--- src/rtl/pipeline_hazard_ctrl_pkg.sv ---
// Shared opcodes, instruction field positions and state encodings for the
// pipeline sequencing controller.
package pipe_pkg;

    typedef logic [5:0] opcode_t;
    typedef logic [4:0] reg_idx_t;

    localparam opcode_t OP_LD = 6'b010100;
    localparam opcode_t OP_ST = 6'b010101;
    localparam opcode_t OP_BR = 6'b011100;

    localparam int OP_HI  = 31;
    localparam int OP_LO  = 26;
    localparam int RD_HI  = 25;
    localparam int RD_LO  = 21;
    localparam int RS1_HI = 20;
    localparam int RS1_LO = 16;
    localparam int RS2_HI = 15;
    localparam int RS2_LO = 11;

    localparam logic [1:0] ST_RUN      = 2'd0;
    localparam logic [1:0] ST_STALL    = 2'd1;
    localparam logic [1:0] ST_FLUSH    = 2'd2;
    localparam logic [1:0] ST_MEM_WAIT = 2'd3;

    localparam logic [31:0] NOP = 32'h0000_0000;

    typedef struct packed {
        logic     v;
        opcode_t  op;
        reg_idx_t rd;
    } shadow_t;

    function automatic logic is_mem_op(input opcode_t op);
        return (op == OP_LD) || (op == OP_ST);
    endfunction

endpackage

--- src/rtl/pipeline_hazard_ctrl_if.sv ---
// Instruction/status inputs and enable outputs between the pipeline and its
// sequencing controller.
interface pipeline_hazard_ctrl_if #(
    parameter int CNT_W = 16
);
    logic [31:0]      ins;
    logic             br_taken;
    logic             dm_ready;
    logic             pc_en;
    logic             ifid_en;
    logic             pipe_en;
    logic             bubble;
    logic             flush;
    logic             dm_req;
    logic [1:0]       fsm_state;
    logic [CNT_W-1:0] stall_cnt;

    modport master (
        output ins, br_taken, dm_ready,
        input  pc_en, ifid_en, pipe_en, bubble, flush, dm_req, fsm_state, stall_cnt
    );

    modport slave (
        input  ins, br_taken, dm_ready,
        output pc_en, ifid_en, pipe_en, bubble, flush, dm_req, fsm_state, stall_cnt
    );
endinterface

--- src/rtl/pipeline_hazard_ctrl_hazard_detect.sv ---
// Load-use hazard compare between the instruction in ID and the shadow of EX.
module hazard_detect
    import pipe_pkg::*;
#(
    parameter int IMM_BIT = 3
) (
    input  shadow_t  ex,
    input  opcode_t  id_op,
    input  reg_idx_t id_rs1,
    input  reg_idx_t id_rs2,
    output logic     lu_haz
);
    logic uses_rs2;

    // Immediate-form ALU ops carry an immediate in the rs2 field.
    assign uses_rs2 = (id_op == OP_ST) | (id_op == OP_BR) |
                      ((id_op != OP_LD) & ~id_op[IMM_BIT]);

    assign lu_haz = ex.v & (ex.op == OP_LD) &
                    ((ex.rd == id_rs1) | (uses_rs2 & (ex.rd == id_rs2)));
endmodule

--- src/rtl/pipeline_hazard_ctrl.sv ---
// Sequencing controller for the 5-stage pipeline: load-use stalls, branch
// squash, data-memory wait and the PC / pipeline-register enables.
//
// state    | meaning
// RUN      | normal issue last cycle
// STALL    | load-use bubble inserted last cycle
// FLUSH    | wrong-path squash in progress
// MEM_WAIT | pipeline frozen on data memory last cycle
module pipeline_hazard_ctrl
    import pipe_pkg::*;
#(
    parameter int FLUSH_CYCLES = 1,
    parameter int CNT_W        = 16,
    parameter int IMM_BIT      = 3
) (
    input logic                  clk,
    input logic                  reset,
    pipeline_hazard_ctrl_if.slave bus
);
    localparam logic [1:0] FL_LOAD = 2'(FLUSH_CYCLES - 1);

    opcode_t  id_op;
    reg_idx_t id_rd;
    reg_idx_t id_rs1;
    reg_idx_t id_rs2;

    shadow_t          ex_q;
    shadow_t          dm_q;
    logic [1:0]       state_q;
    logic [1:0]       state_d;
    logic [1:0]       fl_cnt_q;
    logic [1:0]       fl_cnt_d;
    logic [CNT_W-1:0] stall_q;

    logic lu_haz;
    logic dm_req_c;
    logic mem_wait;
    logic pc_en_c;
    logic ifid_en_c;
    logic pipe_en_c;
    logic bubble_c;
    logic flush_c;
    logic unused_bits;

    assign id_op  = bus.ins[OP_HI:OP_LO];
    assign id_rd  = bus.ins[RD_HI:RD_LO];
    assign id_rs1 = bus.ins[RS1_HI:RS1_LO];
    assign id_rs2 = bus.ins[RS2_HI:RS2_LO];

    assign unused_bits = ^{bus.ins[RS2_LO-1:0], dm_q.rd};

    hazard_detect #(.IMM_BIT(IMM_BIT)) u_hazard_detect (
        .ex     (ex_q),
        .id_op  (id_op),
        .id_rs1 (id_rs1),
        .id_rs2 (id_rs2),
        .lu_haz (lu_haz)
    );

    assign dm_req_c = dm_q.v & is_mem_op(dm_q.op);
    assign mem_wait = dm_req_c & ~bus.dm_ready;

    always_comb begin
        pc_en_c   = 1'b0;
        ifid_en_c = 1'b0;
        pipe_en_c = 1'b0;
        bubble_c  = 1'b0;
        flush_c   = 1'b0;
        state_d   = state_q;
        fl_cnt_d  = fl_cnt_q;
        if (mem_wait) begin
            // A branch seen here is dropped; EX is frozen and re-presents it.
            state_d = ST_MEM_WAIT;
        end else if (bus.br_taken) begin
            pc_en_c   = 1'b1;
            ifid_en_c = 1'b1;
            pipe_en_c = 1'b1;
            bubble_c  = 1'b1;
            flush_c   = 1'b1;
            fl_cnt_d  = FL_LOAD;
            state_d   = (FL_LOAD != 2'd0) ? ST_FLUSH : ST_RUN;
        end else if (fl_cnt_q != 2'd0) begin
            pc_en_c   = 1'b1;
            ifid_en_c = 1'b1;
            pipe_en_c = 1'b1;
            bubble_c  = 1'b1;
            flush_c   = 1'b1;
            fl_cnt_d  = fl_cnt_q - 2'd1;
            state_d   = (fl_cnt_q != 2'd1) ? ST_FLUSH : ST_RUN;
        end else if (lu_haz) begin
            pipe_en_c = 1'b1;
            bubble_c  = 1'b1;
            state_d   = ST_STALL;
        end else begin
            pc_en_c   = 1'b1;
            ifid_en_c = 1'b1;
            pipe_en_c = 1'b1;
            state_d   = ST_RUN;
        end
    end

    always_ff @(posedge clk or negedge reset) begin
        if (!reset) begin
            ex_q     <= '0;
            dm_q     <= '0;
            state_q  <= ST_RUN;
            fl_cnt_q <= 2'd0;
            stall_q  <= '0;
        end else begin
            state_q  <= state_d;
            fl_cnt_q <= fl_cnt_d;
            if (pipe_en_c) begin
                dm_q <= ex_q;
                ex_q <= {~bubble_c, id_op, id_rd};
            end
            if (!pc_en_c && (stall_q != {CNT_W{1'b1}})) begin
                stall_q <= stall_q + CNT_W'(1);
            end
        end
    end

    // Enables are forced low while reset is held, independent of any clock.
    assign bus.pc_en     = reset & pc_en_c;
    assign bus.ifid_en   = reset & ifid_en_c;
    assign bus.pipe_en   = reset & pipe_en_c;
    assign bus.bubble    = reset & bubble_c;
    assign bus.flush     = reset & flush_c;
    assign bus.dm_req    = reset & dm_req_c;
    assign bus.fsm_state = state_q;
    assign bus.stall_cnt = stall_q;
endmodule

--- src/flat_wrapper.sv ---
// flat-port wrapper written by rule: the top's interface ports become plain ports
module pipeline_hazard_ctrl_flat import pipe_pkg::*;
#(
    parameter int FLUSH_CYCLES = 1,
    parameter int CNT_W        = 16,
    parameter int IMM_BIT      = 3
)
  (clk, reset, bus_ins, bus_br_taken, bus_dm_ready, bus_pc_en, bus_ifid_en, bus_pipe_en, bus_bubble, bus_flush, bus_dm_req, bus_fsm_state, bus_stall_cnt);
  pipeline_hazard_ctrl_if #(.CNT_W(CNT_W)) bus_i ();
  input logic clk;
  input logic reset;
  input wire logic [$bits(bus_i.ins)-1:0] bus_ins;
  input wire logic [$bits(bus_i.br_taken)-1:0] bus_br_taken;
  input wire logic [$bits(bus_i.dm_ready)-1:0] bus_dm_ready;
  output wire logic [$bits(bus_i.pc_en)-1:0] bus_pc_en;
  output wire logic [$bits(bus_i.ifid_en)-1:0] bus_ifid_en;
  output wire logic [$bits(bus_i.pipe_en)-1:0] bus_pipe_en;
  output wire logic [$bits(bus_i.bubble)-1:0] bus_bubble;
  output wire logic [$bits(bus_i.flush)-1:0] bus_flush;
  output wire logic [$bits(bus_i.dm_req)-1:0] bus_dm_req;
  output wire logic [$bits(bus_i.fsm_state)-1:0] bus_fsm_state;
  output wire logic [$bits(bus_i.stall_cnt)-1:0] bus_stall_cnt;
  assign bus_i.ins = bus_ins;
  assign bus_i.br_taken = bus_br_taken;
  assign bus_i.dm_ready = bus_dm_ready;
  assign bus_pc_en = bus_i.pc_en;
  assign bus_ifid_en = bus_i.ifid_en;
  assign bus_pipe_en = bus_i.pipe_en;
  assign bus_bubble = bus_i.bubble;
  assign bus_flush = bus_i.flush;
  assign bus_dm_req = bus_i.dm_req;
  assign bus_fsm_state = bus_i.fsm_state;
  assign bus_stall_cnt = bus_i.stall_cnt;
  pipeline_hazard_ctrl #(.FLUSH_CYCLES(FLUSH_CYCLES), .CNT_W(CNT_W), .IMM_BIT(IMM_BIT)) u_core (.clk(clk), .reset(reset), .bus(bus_i));
endmodule
--- config.mk ---
export PLATFORM = asap7
export DESIGN_NAME = pipeline_hazard_ctrl_flat
export DESIGN_NICKNAME = d
export VERILOG_FILES = /design/src/rtl/pipeline_hazard_ctrl_pkg.sv /design/src/rtl/pipeline_hazard_ctrl_if.sv /design/src/rtl/pipeline_hazard_ctrl_hazard_detect.sv /design/src/rtl/pipeline_hazard_ctrl.sv /design/src/flat_wrapper.sv
export SDC_FILE = /design/constraint.sdc
export NUM_CORES = 1
export LEC_CHECK = 0
export BUFFER_PORTS_ARGS = -buffer_cell BUFx2_ASAP7_75t_R
export CAP_MARGIN = 15
export CORE_MARGIN = 1
export CORE_UTILIZATION = 53
export CORNER = BC
export DETAILED_ROUTE_END_ITERATION = 10
export HOLD_SLACK_MARGIN = 6.0
export PLACE_DENSITY = 0.92
export SETUP_SLACK_MARGIN = 15.0
export SLEW_MARGIN = 30
export SYNTH_ARGS = -nofsm -noshare
export SYNTH_HDL_FRONTEND = slang
export SYNTH_HIERARCHICAL = 1
export SYNTH_MINIMUM_KEEP_SIZE = 0
export SYNTH_SLANG_ARGS = --single-unit
export TNS_END_PERCENT = 20
--- constraint.sdc ---
# times in ps, capacitances in fF
create_clock -name clk -period 330 [get_ports clk]
set_input_delay 33 -clock clk [delete_from_list [all_inputs] [get_ports clk]]
set_output_delay 33 -clock clk [all_outputs]
set_load 2 [all_outputs]
==> out/summary.md, run 1 <==
The run finished with clean final reports. The wire length of the first global-routing pass is 823 um. TritonCTS built the clock tree. The critical path goes through INVx1 -> XNOR2x1 -> AND5x2 -> AO21x1 -> AND5x2 -> INVx1 -> OR2x2 -> AND3x1 -> BUFx2. The worst setup path is launched from a flip-flop. The run gives 192 as the cell count after synthesis. Global routing finished with a remaining overflow of 0. Yosys printed 34 warnings.

Clock-pin slew was measured on the worst setup and hold paths at 26 ps. The die covers 87.8 um2. The run gives 0 as the number of hold-slack violations in the final timing report. The final critical path takes up 87.7% of the cycle. The detailed router's first-iteration violation count is 39. In this run the power density over the cells is 8500 nW/um2.

The clock arrives with 4.08 ps of skew. The post-route non-filler standard cell count was 347. The tools report the routability congestion estimate as 0.492. Ranked by total cell area, the synthesized netlist is headed by DFFASRHQNx1 (50%), XNOR2x2 (7.2%), INVx1 (6.4%).

STA classifies the critical path endpoint as an output pin. Synthesis inferred 38 register bits. From left edge to right edge, the die measures 9.37 um. Once detailed placement completed, the half-perimeter wirelength came to 379 um.

Average vias per placed instance: 5.67. The H-tree generated during clock tree synthesis spans 2 levels. The cell area that synthesis handed to floorplanning was 28.8 um2. The clock period minus final worst setup slack works out to 289 ps. The buffer levels on the longest clock path is 2, and the proportion of layout cells with a drive suffix above 1 is 35.5%. Setup repair after global routing left no endpoint under its margin. The peak fanout along the critical path came out at 4. The kind of cell with the highest combined delay along the critical path is simple AND/OR/NAND/NOR gates.

A synthesized cell averages 0.150 um2. After filler insertion, the fill cell instance count of the layout stands at 269. The number of cells on the critical path is 9. Final hold analysis gives a worst-case slack of 7.57 ps.

The number of clock buffers inserted by TritonCTS was 5. After synthesis, the largest area contributor takes up 50.0% of total cell area. For the summed negative setup slack over all endpoints, the log shows 0 ps.

By count the netlist is led by INVx1 (42), DFFASRHQNx1 (38), AO21x1 (16). For the utilization after layout, the log shows 69.1%. In this run the static leakage power is 18.7 nW.

For this run, the top clock speed supported by timing is 3460 MHz. The number of pins with negative max-slew slack in the final report is 0. The number of maximum-capacitance constraint violations was 0.

The setup path with the least slack is of type flip-flop to output pin. The slowest stage of the critical path is the DFFASRHQNx1 cell. The effective utilization at floorplan is 53.8%, and the average wire per standard cell is 1.42 um. The kind of path behind the tightest hold check is input pin to flip-flop. The count of endpoints failing setup in the final report is 0, and the proportion of register bits with asynchronous set or reset after synthesis is 100%. The total global-route track usage came out at 7.38%. Once placement finished, the instance area stood at 35.3 um2. The sequential cells in the finished layout cover a total of 14.4 um2. Summing the sequential cell areas from Yosys gives 50.0% of the chip area. Yosys instantiated no cell more often than INVx1.

The transition time at the pin with the least slew margin came out at 131 ps. The clock sink count came out at 38. From synthesis to final layout, the design area changed by 28.4%. The tools report the root cell of the clock tree as BUFx2. The count of distinct cell types in the synthesized netlist came out at 25. The logs give 297 ps for the data required time at the worst endpoint and 0 for the number of diodes. The final layout contains routed wiring with a total length of 492 um. The number of cells traversed by the worst register-to-register path works out to 10. The final-stage net count is 328, and the height of the die is 9.37 um. For this run, the slowest stage of the critical path takes 43 ps. For the arrival time at the worst endpoint, the log shows 256 ps. The run gives 12.0 um2 as the area used by multi-input combinational logic. Headroom to the max-slew limit came out at 59.2%.

After detailed routing, the number of remaining DRC violations is 0. Once detail routing completed, the nets flagged for antenna violations numbered 0. For this run, the detailed router's first-pass iteration total came to 3.

The total via count in the routed design was 1969; the number of primary I/O pins was 60. The number of global-route vias before repair was 1926; the combined buffer and inverter count along the critical path was 3. The run gives 1810 uV as the worst vdd rail ir drop.

The number of placed cells counting well taps was 328; the maximum number of pins on one net before global-route repair was 43. Summing all non-filler instances in the final layout gives an area of 37.0 um2. The later-pin clock latency in the skew report came out at 39 ps.

Buffers placed on the I/O ports in this run total 48. Of all cell types, the one taking the most synthesized area is DFFASRHQNx1. Depth of the worst hold-timing path: 2. The tools report the total number of placement rows as 27. For this run, the leading register cell type out of synthesis is DFFASRHQNx1.

The placeable core region came out at 53.5 um2.
==> cells by family (layout without fill, tap and decap cells) <==
group | count (synthesis) | after routing | share of synthesized area [%]
buffers and inverters | 48 | 112 | 8.05
and+or+nand+nor | 57 | 57 | 20.4
xor gates and xnor gates | 22 | 22 | 12.7
AOI/OAI and AO/OA | 26 | 26 | 8.76
other | 1 | 38 | 0.152
DFF | 38 | 38 | 50.0
==> per-stage QoR <==
stage | power, mW | setup slack (ps)
after floorplan | 0.177 | 63.2
after global placement | 0.194 | 49.7
after detailed placement | 0.195 | 48.3
after CTS | 0.314 | 40.4
after global routing | 0.323 | 34.1
final | 0.315 | 40.6
==> registers in the layout, indices dropped and copies added (netlist names) <==
name / flops
u_core/bus.fsm_state: 2
u_core/fl_cnt_q: 2
u_core/bus.stall_cnt: 16
u_core/ex_q: 12
u_core/dm_q: 6
==> worst register-to-register path: cells and delay by family (launching register included) <==
| kind | cells | stage delay [ps] |
|---|---|---|
| simple gates | 4 | 114 |
| compound gates | 2 | 47 |
| xor+xnor | 2 | 46 |
| flops | 1 | 42 |
| buf+inv | 2 | 22 |
==> power breakdown <==
| part | internal, mW | switching (mW) |
|---|---|---|
| Sequential | 0.133 | 0.00535 |
| Combinational | 0.0278 | 0.0278 |
| Clock | 0.0631 | 0.0579 |
==> layout make-up <==
| type | instances | share of cell area (%) |
|---|---|---|
| clock buffer | 7 | 2.25 |
| clock inverter | 1 | 0.197 |
| inverter | 42 | 4.97 |
| multi-input combinational | 105 | 32.6 |
| sequential | 38 | 38.9 |
| tap | 54 | 4.26 |
| tie | 38 | 4.49 |
| timing repair buffer | 62 | 12.3 |
==> timing repair <==
item | in CTS | in global routing
resized for setup | 0 | 0
endpoints found under the setup margin | 0 | 0
setup buffers | 0 | 0
hold buffers | 9 | 2
endpoints found under the hold margin | 9 | 2
==> placed cells by master (no fill, tap or decap), types with 3 or more instances in the layout <==
cell,netlist,final
BUFx2,5,64
INVx1,42,42
DFFASRHQNx1,38,38
TIEHIx1,1,38
AO21x1,16,16
AND3x1,14,14
XNOR2x2,13,13
OR4x1,10,10
AND2x2,8,8
XNOR2x1,8,8
OR3x1,7,7
OAI21x1,6,6
NAND2x1,3,3
NOR2x1,3,3
OR3x2,3,3
BUFx3,0,3
AND5x2,3,3
==> metal layers <==
metal | vias up | wire length (um) | global-route usage (%)
M7 | - | 0 | 0
M6 | 0 | 0 | 0
M5 | 0 | 21 | 2.84
M4 | 29 | 48 | 2.86
M3 | 115 | 260 | 15.8
M2 | 1062 | 161 | 14.5
M1 | 763 | - | -
==> worst paths after layout <==
path | from | end | slack (ps)
setup reg to reg | u_core/ex_q[4]$_DFFE_PN0N_ | u_core/bus.stall_cnt[5]$_DFFE_PN0P_ | 47
hold / removal | bus_ins[27] | u_core/ex_q[6]$_DFFE_PN0N_ | 8
setup / recovery | u_core/ex_q[3]$_DFFE_PN0N_ | bus_ifid_en | 41
hold reg to reg | u_core/ex_q[11]$_DFFE_PN0N_ | u_core/ex_q[11]$_DFFE_PN0N_ | 39
max in group asynchronous | reset | u_core/bus.stall_cnt[4]$_DFFE_PN0P_ | 290
min in group asynchronous | reset | u_core/bus.stall_cnt[2]$_DFFE_PN0P_ | 12
(Power assumes the default switching activity.)
==> run 2: changes to the inputs <==
CORE_UTILIZATION = 40   (was 53)
PLACE_DENSITY = 0.75   (was 0.92)
==> out/summary.md, run 2 (same netlist as run 1, synthesis figures left out) <==
The routability congestion estimate was 0.530 (+7.7%). Among all stages on the critical path, the largest delay is contributed by DFFASRHQNx1. The utilization after layout came out at 52.3% (-17 points). In this run the worst setup path terminates at bus_pc_en.

For the effective utilization at floorplan, the log shows 40.9% (-13 points). Setup repair after global routing left no endpoint under its margin. The clock sink count is 38 (unchanged). The total wirelength of the detailed-routed design was 511 um (+3.9%).

The tools report the half-perimeter wire length of the detailed placement result as 383 um (+1.1%). The logs give 18.3 nW (-2.1%) for the leakage dissipation and 93.3 uW (+2.5%) for the net switching power. The average wire per standard cell was 1.44 um (+1.8%); the biggest cell delay along the critical path was 43 ps (about the same).

The tools report the total via count in the routed design as 1963 (-0.30%). The tools report the number of global-route vias before repair as 1975 (+2.5%). The proportion of layout cells with a drive suffix above 1 came out at 35.3% (-0.22 points). Total power divided by cell area: 7890 nW/um2 (-7.2%). The fraction of power consumed by combinational cells is 19.0% (+1.3 points), and the total die area is 110 um2 (+25%). The arrival time at the worst endpoint is 258 ps (+2 ps).

The part of the power in the clock network is 33.5% (-4.9 points). The run gives 38.7 ps (-1.85 ps) as the final worst slack. For the minimum setup slack after placement, the log shows 46.9 ps (-1.31 ps). The final-layout worst hold slack was 10.6 ps (+3.00 ps); the transition time at the pin with the least slew margin was 138 ps (+7.19 ps). The number of cells on the critical path was 9 (unchanged). The number of primary I/O pins is 60 (unchanged), and the peak fanout along the critical path is 4 (unchanged). The height of the die was 10.5 um (+12%); the depth of the CTS H-tree was 2 (unchanged). The critical register-to-register path endpoint was u_core/bus.stall_cnt[8]$_DFFE_PN0P_. In this run the clock root is driven by a BUFx2.

The run gives 0 (unchanged) as the count of buffers added by post-CTS timing repair for setup. The worst-case clock skew is 3.57 ps (-0.511 ps), and the post-detailed-route count of antenna-violating nets is 0 (unchanged). The combined buffer and inverter count along the critical path is 3 (unchanged). The critical path is of the flip-flop to output pin type. The sequential power share is 47.5% (+3.6 points), and the share of the cycle needed by the critical path after routing is 88.3% (+0.56 points). Commonest non-fill, non-tap cell in the layout: BUFx2.

Switching share of total power: 32.0% (+3.1 points). The tools report the detailed-router iteration count before antenna repair as 3 (unchanged). For the post-route non-filler standard cell count, the log shows 354 (+2.0%). The number of diodes came out at 0 (unchanged).

The tools report the standard cell area after detailed placement as 35.3 um2 (+0.17%). The tools report the reg-to-reg critical path startpoint as u_core/ex_q[0]$_DFFE_PN0N_. The worst slew margin relative to its limit is 57.0% (-2.2 points). Broken down by cell family, the worst path's largest delay share belongs to simple AND/OR/NAND/NOR gates. The flow ran to the end, and the final reports show no timing, DRC or antenna violations. The most critical setup path has its startpoint at u_core/ex_q[3]$_DFFE_PN0N_. In this run the worst hold path is classified as input pin to asynchronous set/reset pin.

The logs give 2 (unchanged) for the buffer levels on the longest clock path and 1680 uV (-7.1%) for the worst vdd rail ir drop. The clock-pin slew of the registers on the worst-case setup and hold paths was 27 ps (about the same). Width of the die: 10.5 um (+12%). TritonCTS built the clock tree.

The post-detailed-route DRC marker count is 0 (unchanged). Detailed router's first-iteration violation count: 32 (-18%). Number of resized instances in the post-cts repair step: 0 (unchanged). The synthesis-to-layout area growth came out at 28.1%. STA classifies the critical path endpoint as an output pin. The count of input and output buffers was 48 (unchanged).

For the total number of placement rows, the log shows 31 (+15%). The flip-flop count of the largest register after layout was 16 (unchanged); the total of fill cells in the finished design was 399 (+48%). The logs give 0 ps (unchanged) for the summed negative setup slack over all endpoints and 327 (-0.30%) for the final-stage net count. The overall power was 291 uW (-7.5%). The final global-route overflow total was 0 (unchanged). Walking the worst path, the cells encountered are INVx1 -> XNOR2x1 -> AND5x2 -> AO21x1 -> AND5x2 -> INVx1 -> OR2x2 -> AND3x1 -> BUFx2.

The total global-route track usage was 5.97% (-1.4 points); the cell-internal power was 198 uW (-12%). The wire length of the first global-routing pass is 843 um (+2.4%), and the clock period minus final worst setup slack is 291 ps (+1.85 ps). The worst reg-to-reg setup slack was 46 ps (about the same); the placeable core region was 70.5 um2 (+32%).

The run gives 0 (unchanged) as the number of pins with negative max-slew slack in the final report. The number of hold-slack violations in the final timing report was 0 (unchanged); the number of cells traversed by the worst register-to-register path was 10 (unchanged). The run gives 297 ps (about the same) as the data required time at the worst endpoint.

The count of endpoints failing setup in the final report was 0 (unchanged). Hold-fix buffer count after cts: 12 (+3). The average vias per placed instance was 5.55 (-2.3%). The number of maximum-capacitance constraint violations was 0 (unchanged); the number of placed cells counting well taps was 334 (+1.8%). The tools report the number of clock buffers inserted by TritonCTS as 5 (unchanged). STA classifies the critical path startpoint as a flip-flop.

The post-route cell area was 36.9 um2 (-0.24%). The highest clock rate is 3430 MHz (-0.63%), and the maximum number of pins on one net before global-route repair is 43 (unchanged). The library cells used most frequently in the layout, excluding fill and tap cells, are BUFx2 (65), INVx1 (42), DFFASRHQNx1 (38), TIEHIx1 (38), AO21x1 (16). For the later-pin clock latency in the skew report, the log shows 39 ps (about the same).
==> run 2: cell count changes in the layout (fill, tap and decap cells not counted), sizes merged <==
cell  change
BUF       -2
INV       +1
==> run 2: per-layer routing <==
layer	up-vias	GRT usage [%]	routed length (um)
M1	762	-	-
M2	1073	11.7	188
M5	0	2.68	25
M6	0	0	0
M7	-	0	0
M3	96	12.6	256
M4	32	2.13	40
==> run 2: power groups by stage <==
| stage | combinational, mW | sequential (mW) | clock, mW |
|---|---|---|---|
| 6_report | 0.0554 | 0.138 | 0.0974 |
| 5_1_grt | 0.0579 | 0.139 | 0.105 |
| 3_5_place_dp | 0.0523 | 0.142 | 0 |
| 3_3_place_gp | 0.0519 | 0.142 | 0 |
| 4_1_cts | 0.0556 | 0.138 | 0.0995 |
| 2_1_floorplan | 0.0353 | 0.141 | 0 |
==> run 2: layout make-up <==
| class | instances | area (um2) | share of cell area (%) |
|---|---|---|---|
| sequential | 38 | 14.4 | 39.0 |
| timing repair buffer | 61 | 4.46 | 12.1 |
| inverter | 42 | 1.84 | 4.98 |
| tap | 62 | 1.81 | 4.90 |
| clock inverter | 2 | 0.146 | 0.395 |
| clock buffer | 6 | 0.539 | 1.46 |
| multi-input combinational | 105 | 12.0 | 32.6 |
| tie | 38 | 1.66 | 4.50 |
==> run 2: how the worst min path moves through the flow <==
stage | cells after the start | start | to
after floorplan | 0 | reset | u_core/bus.fsm_state[0]$_DFF_PN0_
after global placement | 1 | u_core/ex_q[11]$_DFFE_PN0N_ | u_core/ex_q[11]$_DFFE_PN0N_
after detailed placement | 1 | u_core/ex_q[11]$_DFFE_PN0N_ | u_core/ex_q[11]$_DFFE_PN0N_
after CTS | 3 | bus_br_taken | u_core/bus.fsm_state[1]$_DFF_PN0_
after global routing | 3 | bus_br_taken | u_core/bus.fsm_state[1]$_DFF_PN0_
final | 1 | reset | u_core/bus.stall_cnt[14]$_DFFE_PN0P_
==> run 3: changes to the inputs <==
GPL_TIMING_DRIVEN = 0   (was not set)
==> out/summary.md, run 3 (same netlist as run 1, synthesis figures left out) <==
Total die area: 110 um2 (unchanged). The worst hold path was traced through 2 stages. Peak fanout along the critical path: 4 (unchanged). The run gives 297 ps (about the same) as the data required time at the worst endpoint.

Height of the die: 10.5 um (unchanged). The area growth from synthesis to layout is 28.9%. The flow ran to the end, and the final reports show no timing, DRC or antenna violations. The average vias per placed instance was 5.57 (+0.52%). The worst register-to-register path begins at u_core/ex_q[0]$_DFFE_PN0N_. The later-pin clock latency in the skew report was 39 ps (about the same); the total power divided by cell area was 7710 nW/um2 (-2.3%). The critical path in this run is classified as flip-flop to output pin.

Width of the die: 10.5 um (unchanged). The logs give 5 (unchanged) for the number of clock buffers inserted by TritonCTS and 396 um (+3.3%) for the half-perimeter wire length of the detailed placement result. The detailed-router iteration count before antenna repair is 4 (+1). The proportion of layout cells with a drive suffix above 1 is 35.9% (+0.66 points), and the buffer levels on the longest clock path is 2 (unchanged).

For the final-stage net count, the log shows 331 (+1.2%). The run gives 0 (unchanged) as the number of resized instances in the post-cts repair step. The tools report the total wirelength of the detailed-routed design as 520 um (+1.8%). Highest clock rate: 3330 MHz (-3.0%). The clock period minus final worst setup slack was 300 ps (+8.86 ps). The run gives 43 (unchanged) as the maximum number of pins on one net before global-route repair. The tools report the overall power as 286 uW (-1.6%).

The run gives 1990 (+1.4%) as the total via count in the routed design. Traced cell by cell, the critical path runs through INVx1 -> XNOR2x2 -> AND5x2 -> AO21x1 -> AND5x2 -> INVx1 -> OR2x2 -> AND3x1 -> BUFx2 -> BUFx2. The depth of the CTS H-tree was 2 (unchanged). Routability congestion estimate: 0.540 (+2.0%).

Setup repair after global routing left no endpoint under its margin. The root buffer cell chosen for the clock tree is BUFx2. The total number of placement rows came out at 31 (unchanged). Leaving out fill and tap cells, the most frequent cells in the layout are BUFx2 (69), INVx1 (42), DFFASRHQNx1 (38), TIEHIx1 (38), AO21x1 (16).

The post-detailed-route count of antenna-violating nets is 0 (unchanged). The endpoint identified for the worst register-to-register timing path is u_core/bus.stall_cnt[9]$_DFFE_PN0P_. The number of hold-slack violations in the final timing report was 0 (unchanged); the count of input and output buffers was 48 (unchanged). The clock sink count is 38 (unchanged). For the effective utilization at floorplan, the log shows 40.9% (unchanged).

Sort of element at the end of the critical path: an output pin. The logs give 862 um (+2.3%) for the wire length of the first global-routing pass and 0 (unchanged) for the post-detailed-route DRC marker count. The run gives 59.3% (+2.3 points) as the worst slew margin relative to its limit.

The biggest cell delay along the critical path is 42 ps (about the same), and the number of maximum-capacitance constraint violations is 0 (unchanged). The average wire per standard cell came out at 1.46 um (+0.91%). TritonCTS built the clock tree. The run gives 60 (unchanged) as the number of primary I/O pins. The transition time at the pin with the least slew margin came out at 130 ps (-7.39 ps).

Critical hold path startpoint: bus_ins[29]. Leakage dissipation: 18.6 nW (+1.8%). The run gives 45 ps (about the same) as the worst reg-to-reg setup slack. For the summed negative setup slack over all endpoints, the log shows 0 ps (unchanged).

The flip-flop count of the largest register after layout was 16 (unchanged). The worst-case clock skew came out at 3.36 ps (-0.209 ps). The worst vdd rail ir drop is 2080 uV (+24%), and the share of the cycle needed by the critical path after routing is 91.0% (+2.7 points).

For the number of pins with negative max-slew slack in the final report, the log shows 0 (unchanged). The end point of the worst hold path is u_core/ex_q[8]$_DFFE_PN0N_. The number of cells traversed by the worst register-to-register path came out at 11 (+1). Final global-route overflow total: 0 (unchanged). For the number of global-route vias before repair, the log shows 1940 (-1.8%). Kind of launch point of the worst setup path: a flip-flop. The worst-path cell with the longest stage delay was DFFASRHQNx1. The tools report the number of diodes as 0 (unchanged). The cell family with the largest share of critical-path delay is simple AND/OR/NAND/NOR gates. The placeable core region was 70.5 um2 (unchanged); the combined buffer and inverter count along the critical path was 4 (+1). The clock-pin slew of the registers on the worst-case setup and hold paths is 24 ps (-3 ps).

Commonest non-fill, non-tap cell in the layout: BUFx2. The detailed router's first-iteration violation count came out at 20 (-38%). The logs give 0 (unchanged) for the count of endpoints failing setup in the final report and 267 ps (+9 ps) for the arrival time at the worst endpoint. For the total global-route track usage, the log shows 6.12% (+0.16 points). The kind of path behind the tightest hold check is input pin to flip-flop.
run 3: changes by cell type in the layout (fill, tap and decap cells not counted):
cell	previous run	this run
BUFx2	65	69
BUFx3	1	0
BUFx4f	0	1
INVx3	2	1
run 3: area by class of cell:
class,instances,area (um2)
Fill cell,374,33.4
Sequential cell,38,14.4
Multi-Input combinational cell,105,12.0
Timing Repair Buffer,59,4.30
Inverter,42,1.84
Tap cell,62,1.81
Tie cell,38,1.66
Clock buffer,6,0.539
Buffer,6,0.481
Clock inverter,1,0.0729
run 3: where the power goes:
group	internal [mW]	switching, mW
clock	0.0358	0.0564
sequential	0.133	0.00557
combinational	0.0279	0.0280
run 3: timing repair:
action                    in CTS  in global routing
hold buffers                   9                  2
hold endpoints to repair       9                  2
setup buffers                  0                  0
run 3: worst reg2reg max path, delay by kind of cell (launching register included):
family	cells	stage delay, ps
AO/OA/AOI/OAI	2	38
flip-flops	1	42
buffers and inverters	3	45
XOR/XNOR	2	34
AND/OR/NAND/NOR	4	114
run 3: worst max path at each step:
| stage | startpoint | end | slack (ps) | cells after the start |
|---|---|---|---|---|
| after floorplan | u_core/ex_q[0]$_DFFE_PN0N_ | u_core/bus.stall_cnt[9]$_DFFE_PN0P_ | 63 | 11 |
| after global placement | bus_ins[28] | u_core/bus.stall_cnt[3]$_DFFE_PN0P_ | 46 | 12 |
| after detailed placement | bus_ins[28] | u_core/bus.stall_cnt[6]$_DFFE_PN0P_ | 46 | 12 |
| after CTS | u_core/ex_q[0]$_DFFE_PN0N_ | bus_pc_en | 30 | 10 |
| after global routing | u_core/ex_q[3]$_DFFE_PN0N_ | bus_pc_en | 21 | 10 |
| final | u_core/ex_q[0]$_DFFE_PN0N_ | bus_pc_en | 30 | 10 |
run 3: metrics by stage:
| stage | hold slack, ps | util (%) | instances | setup slack [ps] | area, um2 |
|---|---|---|---|---|---|
| 2_1_floorplan | 16.1 | - | 229 | 63.2 | 30.4 |
| 3_3_place_gp | 38.1 | 50.7 | 339 | 46.1 | 35.7 |
| 3_5_place_dp | 38.6 | 50.7 | 339 | 45.5 | 35.7 |
| 4_1_cts | 6.18 | 52.5 | 355 | 29.5 | 37.0 |
| 5_1_grt | 6.42 | 52.7 | 357 | 21.0 | 37.1 |
| 6_report | 8.17 | 52.7 | 357 | 29.9 | 37.1 |
run 3: metal layers:
layer	routed length (um)	track usage, %	vias up
M7	0	0	-
M2	204	13.3	1078
M4	43	2.24	30
M6	0	0	0
M5	19	2.29	0
M3	252	12.2	111
M1	-	-	771
